[src/rtl/tmr_pkg.sv]
// rtl/tmr_pkg.sv - shared TMR types, defaults and width helper
package tmr_pkg;

    localparam int DEF_WIDTH = 8;
    localparam int DEF_CNT_W = 8;

    typedef enum logic {
        HOLD_EMPTY = 1'b0,
        HOLD_FULL  = 1'b1
    } hold_state_t;

    // Bit counter width for 0..w-1; kept at least 1 bit so WIDTH=2 still works
    function automatic int cnt_width(input int w);
        return (w <= 2) ? 1 : $clog2(w);
    endfunction

endpackage

[src/rtl/tmr_sat_counter.sv]
// rtl/tmr_sat_counter.sv - saturating event counter, clear beats increment
module tmr_sat_counter #(
    parameter int CNT_W = 8
) (
    input  logic             clk,
    input  logic             reset,
    input  logic             inc,
    input  logic             clr,
    output logic [CNT_W-1:0] count
);

    always_ff @(posedge clk) begin
        if (reset || clr) begin
            count <= '0;
        end else if (inc && (count != {CNT_W{1'b1}})) begin
            count <= count + CNT_W'(1);
        end
    end

endmodule

[src/rtl/tmr_word_collector.sv]
// rtl/tmr_word_collector.sv - packs voted TMR bits MSB-first into handshaked words
module tmr_word_collector
    import tmr_pkg::*;
#(
    parameter int WIDTH = DEF_WIDTH,
    parameter int CNT_W = DEF_CNT_W
) (
    input  logic             clk,
    input  logic             reset,
    input  logic             bit_valid,
    input  logic             bit_in,
    input  logic             bit_err,
    input  logic             clear_stats,
    output logic             word_valid,
    input  logic             word_ready,
    output logic [WIDTH-1:0] word_out,
    output logic             word_err,
    output logic [CNT_W-1:0] err_count,
    output logic             overflow
);

    localparam int BC_W = cnt_width(WIDTH);
    localparam logic [BC_W-1:0] LAST_BIT = BC_W'(WIDTH - 1);

    logic [WIDTH-1:0] shreg;
    logic [BC_W-1:0]  bit_cnt;
    logic             part_err;
    hold_state_t      state;

    logic             word_done;
    logic [WIDTH-1:0] next_word;
    logic             next_err;

    assign word_done  = bit_valid && (bit_cnt == LAST_BIT);
    assign next_word  = {shreg[WIDTH-2:0], bit_in};
    assign next_err   = part_err | bit_err;
    assign word_valid = (state == HOLD_FULL);

    always_ff @(posedge clk) begin
        if (reset) begin
            shreg    <= '0;
            bit_cnt  <= '0;
            part_err <= 1'b0;
            state    <= HOLD_EMPTY;
            word_out <= '0;
            word_err <= 1'b0;
        end else begin
            if (bit_valid) begin
                shreg <= next_word;
                if (word_done) begin
                    bit_cnt  <= '0;
                    part_err <= 1'b0;
                end else begin
                    bit_cnt  <= bit_cnt + BC_W'(1);
                    part_err <= next_err;
                end
            end

            // A new word replaces the held one only if it is free or draining now
            case (state)
                HOLD_EMPTY: begin
                    if (word_done) begin
                        word_out <= next_word;
                        word_err <= next_err;
                        state    <= HOLD_FULL;
                    end
                end
                default: begin
                    if (word_done) begin
                        if (word_ready) begin
                            word_out <= next_word;
                            word_err <= next_err;
                        end
                    end else if (word_ready) begin
                        state <= HOLD_EMPTY;
                    end
                end
            endcase
        end
    end

    always_ff @(posedge clk) begin
        if (reset || clear_stats) begin
            overflow <= 1'b0;
        end else if (word_done && (state == HOLD_FULL) && !word_ready) begin
            overflow <= 1'b1;
        end
    end

    tmr_sat_counter #(
        .CNT_W (CNT_W)
    ) u_err_cnt (
        .clk   (clk),
        .reset (reset),
        .inc   (bit_valid & bit_err),
        .clr   (clear_stats),
        .count (err_count)
    );

endmodule

[config.mk]
export PLATFORM = asap7
export DESIGN_NAME = tmr_word_collector
export DESIGN_NICKNAME = d
export VERILOG_FILES = /design/src/rtl/tmr_pkg.sv /design/src/rtl/tmr_sat_counter.sv /design/src/rtl/tmr_word_collector.sv
export SDC_FILE = /design/constraint.sdc
export NUM_CORES = 1
export LEC_CHECK = 0
export BUFFER_PORTS_ARGS = -buffer_cell BUFx2_ASAP7_75t_R
export CAP_MARGIN = 15
export CORE_UTILIZATION = 55
export CORNER = BC
export CTS_CLUSTER_DIAMETER = 25
export CTS_CLUSTER_SIZE = 40
export DETAILED_ROUTE_END_ITERATION = 10
export MAX_ROUTING_LAYER = M5
export PLACE_DENSITY = 0.8
export REMOVE_ABC_BUFFERS = 1
export SLEW_MARGIN = 20
export SYNTH_ARGS = -nofsm -noshare
export SYNTH_HDL_FRONTEND = slang
export SYNTH_SLANG_ARGS = --single-unit
[constraint.sdc]
# times in ps, capacitances in fF
create_clock -name clk -period 210 [get_ports clk]
set_clock_uncertainty 15 [all_clocks]
set_input_delay 10.5 -clock clk [delete_from_list [all_inputs] [get_ports clk]]
set_output_delay 10.5 -clock clk [all_outputs]
set_load 5 [all_outputs]
# ---- Word level (Yosys, flattened, before mapping)
# Index checks and enable logic that the tools add are counted.
dict set report totals {
  wordCells 36
  out_inout_bits 19
  inputBits 7
  register_bits 30
}
dict set report op_classes {
  bitwise_logic 2
  eq_ne 3
  muxes 14
  addsub 2
  reduce_logical 7
}
# op n
set ops {}
lappend ops {{$mux 8} 4}
lappend ops {{$mux 1} 9}
lappend ops {{$add 8x1->8 const B} 1}
lappend ops {{$ne 8x8->1 const B} 1}
lappend ops {{$logic_and 1x1->1} 4}
lappend ops {{$add 3x1->3 const B} 1}
lappend ops {{$eq 3x3->1 const B} 1}
lappend ops {{$mux 3} 1}
lappend ops {{$ne 2x2->1 const B} 1}
lappend ops {{$reduce_and 2->1} 1}
lappend ops {{$and 1x1->1} 1}
lappend ops {{$logic_not 1->1} 1}
lappend ops {{$logic_or 1x1->1} 1}
lappend ops {{$or 1x1->1} 1}

# ---- Longest topological paths before layout
dict set report logic_depth {
  word_depth 4
  depth_mapped 5
  ltp_nobuf 4
}

# ---- By module
# Synthesis repeated with hierarchy kept, for this count alone.
dict set report hier_totals {
  cells_unflattened 143
  area_unflattened_um2 19.625
}
# module cells_each n_inst area_each_um2 seq_area_each_um2
set by_module_without_submodules {}
lappend by_module_without_submodules {tmr_word_collector 100 1 14.143 6.415}
lappend by_module_without_submodules {tmr_sat_counter 43 1 5.482 2.333}

# ---- Least setup slack after synthesis
# Ideal clock, no wire load.
dict set report synth_timing {
  kind {flip-flop to flip-flop}
  start {register u_err_cnt.count[3]}
  end {register u_err_cnt.count[2]}
  stages_incl_launch_ff 5
  setup_ps 14.9
  synth_period_minus_slack_ps 180.7
  path_slack_ps 29.3
  path_buffers 0
  t_arrival_ps 150.8
  required_ps 180.1
  path_cell_list {DFFHQNx1 OR5x1 OA211x2 XNOR2x2 AND2x4}
}
dict set report synth_between {
  elab_chain_len 2
}
# item line
set synth_rtl {}
lappend synth_rtl {{start: declaration} tmr_sat_counter.sv:9} ;# output logic [CNT_W-1:0] count
lappend synth_rtl {{start signal: assignment} tmr_sat_counter.sv:16} ;# count <= count + CNT_W'(1);
lappend synth_rtl {{$ne 8x8->1} tmr_sat_counter.sv:15} ;# end else if (inc && (count != {CNT_W{1'b1}})) begin
lappend synth_rtl {{$logic_and 1x1->1} tmr_sat_counter.sv:15}
# No other way between the ends.
# A chain may end at the register's enable or synchronous reset.

# ---- Final worst setup path
# Same ends and word-level chain as after synthesis.

==> impl_results.rst <==
.. list-table::
   :header-rows: 1

   * - Metric
     - Value
   * - Status
     - complete, no violations
   * - Area of the die
     - between 60 and 70 um^2
   * - Main area contributors after synthesis
     - DFFHQNx1 (47%), OA21x2 (7.1%), OA211x2 (6.9%)
   * - Number of register bits inferred by synthesis
     - 30
   * - Type of the setup path with the least slack
     - flip-flop to flip-flop
   * - Clock Tree Root
     - BUFx2
   * - Average cell area after synthesis
     - about 0.13 um^2
   * - Clk pwr share
     - 0.454
   * - Total number of vias
     - 1,372
   * - Total clock buffers created by CTS
     - 5
   * - Number of global-route vias before repair
     - 1,298
   * - Crit path cell chain
     - OR5x1, OA211x2, XNOR2x2, AND2x4
   * - Die boundary width
     - between 7 and 8 um
   * - Overall track demand over capacity in global routing
     - 0.0941
   * - Highest fanout seen on the critical path
     - 5
   * - Maximum VDD drop
     - 12.3 mV
   * - Internal power summed over all cells
     - roughly 0.38 mW
   * - Hold Path Class
     - input pin to flip-flop
   * - Post-placement cell count
     - ~210
   * - Top-Level Pins
     - 26
   * - Number of pins with negative max-slew slack in the final report
     - 0
   * - Layout filler cell count
     - between 150 and 200
   * - Signal arrival time at the worst endpoint
     - ~200 ps
   * - Number of clock sinks seen by CTS
     - 30
   * - Achievable clock frequency
     - approximately 5.4 GHz
   * - Switching Fraction
     - 0.213
   * - Proportion of synthesized flip-flops having asynchronous set or reset
     - 0
   * - Worst-margin pin slew
     - 71.9 ps
   * - Sequential cell fraction of total power
     - 0.468
   * - Switching power summed over all nets
     - about 0.1 mW
   * - Remaining number of nets flagged by the antenna check after routing
     - 0
   * - Crit. End Element
     - flip-flop
   * - Critical Path Max Stage Delay
     - 51 ps
   * - Total number of nets in the final design
     - approximately 190
   * - Deepest level of the CTS H-tree
     - 2
   * - Ratio of cells with drive above 1 in the final layout
     - 0.446
   * - DRT Wirelength
     - around 320 um
   * - Number of standard cells after synthesis
     - around 140
   * - Final setup vio count
     - 0
   * - Smallest hold slack
     - about 1.2 ps
   * - Top cell type's share of synthesized area
     - 0.467
   * - Static Leakage
     - approximately 15 nW
   * - Main synth FF type
     - DFFHQNx1
   * - Iteration-0 DRC count of the detailed router
     - 16
   * - HPWL after DPL
     - 227 um
   * - Post-route insts no fill
     - roughly 230
   * - Core area
     - between 30 and 40 um^2
   * - CTS tree
     - built
   * - Post-DR vias/cell
     - between 6 and 7
   * - Part of the power in combinational logic
     - 0.078
   * - Total inserted antenna cells
     - 0
   * - Data required time at the worst endpoint
     - about 230 ps
   * - Clock transition time at the flip-flop clock pins of the worst setup and hold paths
     - 23 ps
   * - Setup repair after global routing missed its margin
     - false
   * - Number of distinct library cell variants in the gate-level netlist after synthesis
     - 23
   * - Initial core utilization
     - 0.571
   * - Max-cap violations
     - 0
   * - Number of standard-cell rows in the floorplan
     - 21
   * - Number of detailed-routing iterations run before antenna repair
     - 2
   * - Synthesis-to-layout area growth
     - 26.3%
   * - Cell accounting for the most synthesized area
     - DFFHQNx1
   * - Source-to-sink clock delay at the later pin of the worst-skew pair
     - between 30 and 40 ps
   * - Longest Clk Path Bufs
     - 2
   * - PwrDens
     - approximately 20,000 nW/um^2
   * - Vertical extent of the die
     - a little under 8 um
   * - Slowest cell on the critical path
     - DFFHQNx1
   * - Average wire length per cell after detail routing
     - between 1 and 1.5 um
   * - Ratio of final minimum period to clock period
     - 0.883
   * - Netlist Area Pre-Place
     - 18.7 um^2
   * - GR Overflow Total
     - 0
   * - Quantity of I/O buffers inserted on ports
     - 25
   * - Resized cells post-CTS
     - 0
   * - Wire length of the first global-routing pass
     - roughly 540 um
   * - Commonest cells in the synthesized netlist
     - DFFHQNx1 (30), INVx1 (28), OA21x2 (13)
   * - Final hold vios
     - 0
   * - Final Critical Period
     - 185 ps
   * - Post-synthesis sequential area ratio
     - 0.467
   * - Rel. slew slack
     - 0.775
   * - Startpoint type of the worst setup path
     - flip-flop
   * - Number of remaining DRC errors
     - 0
   * - Total negative slack
     - 0 ps
   * - Weighted congestion reported at the end of routability-driven placement
     - 0.532
   * - Sequential cell area
     - 8.75 um^2
   * - Synthesis Warnings
     - 1
   * - Area occupied by multi-input gates
     - around 8.4 um^2
   * - Pin count of the biggest net entering global routing
     - 18
   * - Cell with the most instances after synthesis
     - DFFHQNx1
final timing paths:
| check | start | endpoint | slack, ps | cells past startpoint |
|---|---|---|---|---|
| worst max-delay path | u_err_cnt.count[3]$_SDFFE_PP0P_ | u_err_cnt.count[2]$_SDFFE_PP0P_ | 25 | 4 |
| worst min-delay path | reset | u_err_cnt.count[4]$_SDFFE_PP0P_ | 1 | 4 |
| worst max register to register | u_err_cnt.count[3]$_SDFFE_PP0P_ | u_err_cnt.count[2]$_SDFFE_PP0P_ | 25 | 4 |
| worst min register to register | word_out[1]$_SDFFE_PP0P_ | word_out[1]$_SDFFE_PP0P_ | 21 | 1 |
worst max-delay path: cells and delay by family, from the launching register on:
family,cells,cell delay [ps]
AOI/OAI and AO/OA,1,31
xor gates and xnor gates,1,23
DFF,1,51
and+or+nand+nor,2,60
sequential cells by signal (all words and copies together), names as in the netlist:
name / count
u_err_cnt.count: 8
word_out: 8
shreg: 7
bit_cnt: 3
overflow: 1
part_err: 1
word_err: 1
word_valid: 1
power by group through the flow:
stage | logic (mW) | registers [mW] | clock network, mW
6_report | 0.0374 | 0.225 | 0.218
5_1_grt | 0.0391 | 0.225 | 0.227
4_1_cts | 0.0367 | 0.225 | 0.220
3_3_place_gp | 0.0321 | 0.233 | 0
3_5_place_dp | 0.0324 | 0.234 | 0
2_1_floorplan | 0.0243 | 0.233 | 0
area by class of cell:
class                   count  share of cell area
flip-flops and latches     30               0.370
multi-input cells          80               0.353
repair buffers             39               0.121
clock buffers               8              0.0487
well taps                  42              0.0518
inverters                  29              0.0555
through the flow:
step | util | cell area (um^2) | worst slack [ps] | total power, mW
after global placement | 0.658 | 21.5 | 26.5 | 0.266
after CTS | 0.720 | 23.6 | 25.6 | 0.481
after global routing | 0.722 | 23.6 | 20.4 | 0.491
final | 0.722 | 23.6 | 24.5 | 0.480
after floorplan | - | 18.4 | 29.3 | 0.257
after detailed placement | 0.658 | 21.5 | 22.1 | 0.266
routing by layer:
| layer | global-route usage | wire length (um) | vias up |
|---|---|---|---|
| M5 | 0.0288 | 16 | 0 |
| M4 | 0.0333 | 20 | 21 |
| M3 | 0.144 | 157 | 65 |
| M6 | - | 0 | 0 |
| M7 | - | 0 | - |
| M2 | 0.147 | 125 | 732 |
| M1 | - | - | 554 |
placed cells by master (no fill, tap or decap), drive strengths merged, types with 2 or more instances in the layout:
master / n
NOR2: 5
OA211: 11
OA21: 13
DFFHQN: 30
AOI21: 6
OR5: 2
AND3: 4
OR2: 2
OR4: 4
NAND2: 10
XNOR2: 4
OR3: 5
INV: 29
BUF: 47
AO21: 5
AND2: 5
cells by family (layout without fill, tap and decap cells):
family                 after synthesis  count (layout)  share of synthesized area
flip-flops                          30              30                      0.467
AO/OA/AOI/OAI                       36              36                      0.206
AND/OR/NAND/NOR                     40              40                      0.206
XOR/XNOR                             4               4                     0.0343
buffers and inverters               33              76                     0.0864
repair_timing:
item | in CTS | in global routing
hold buffers | 12 | 1
endpoints found under the hold margin | 21 | 1
setup buffers | 0 | 0
No activity file was read; power rests on OpenSTA's default activity.
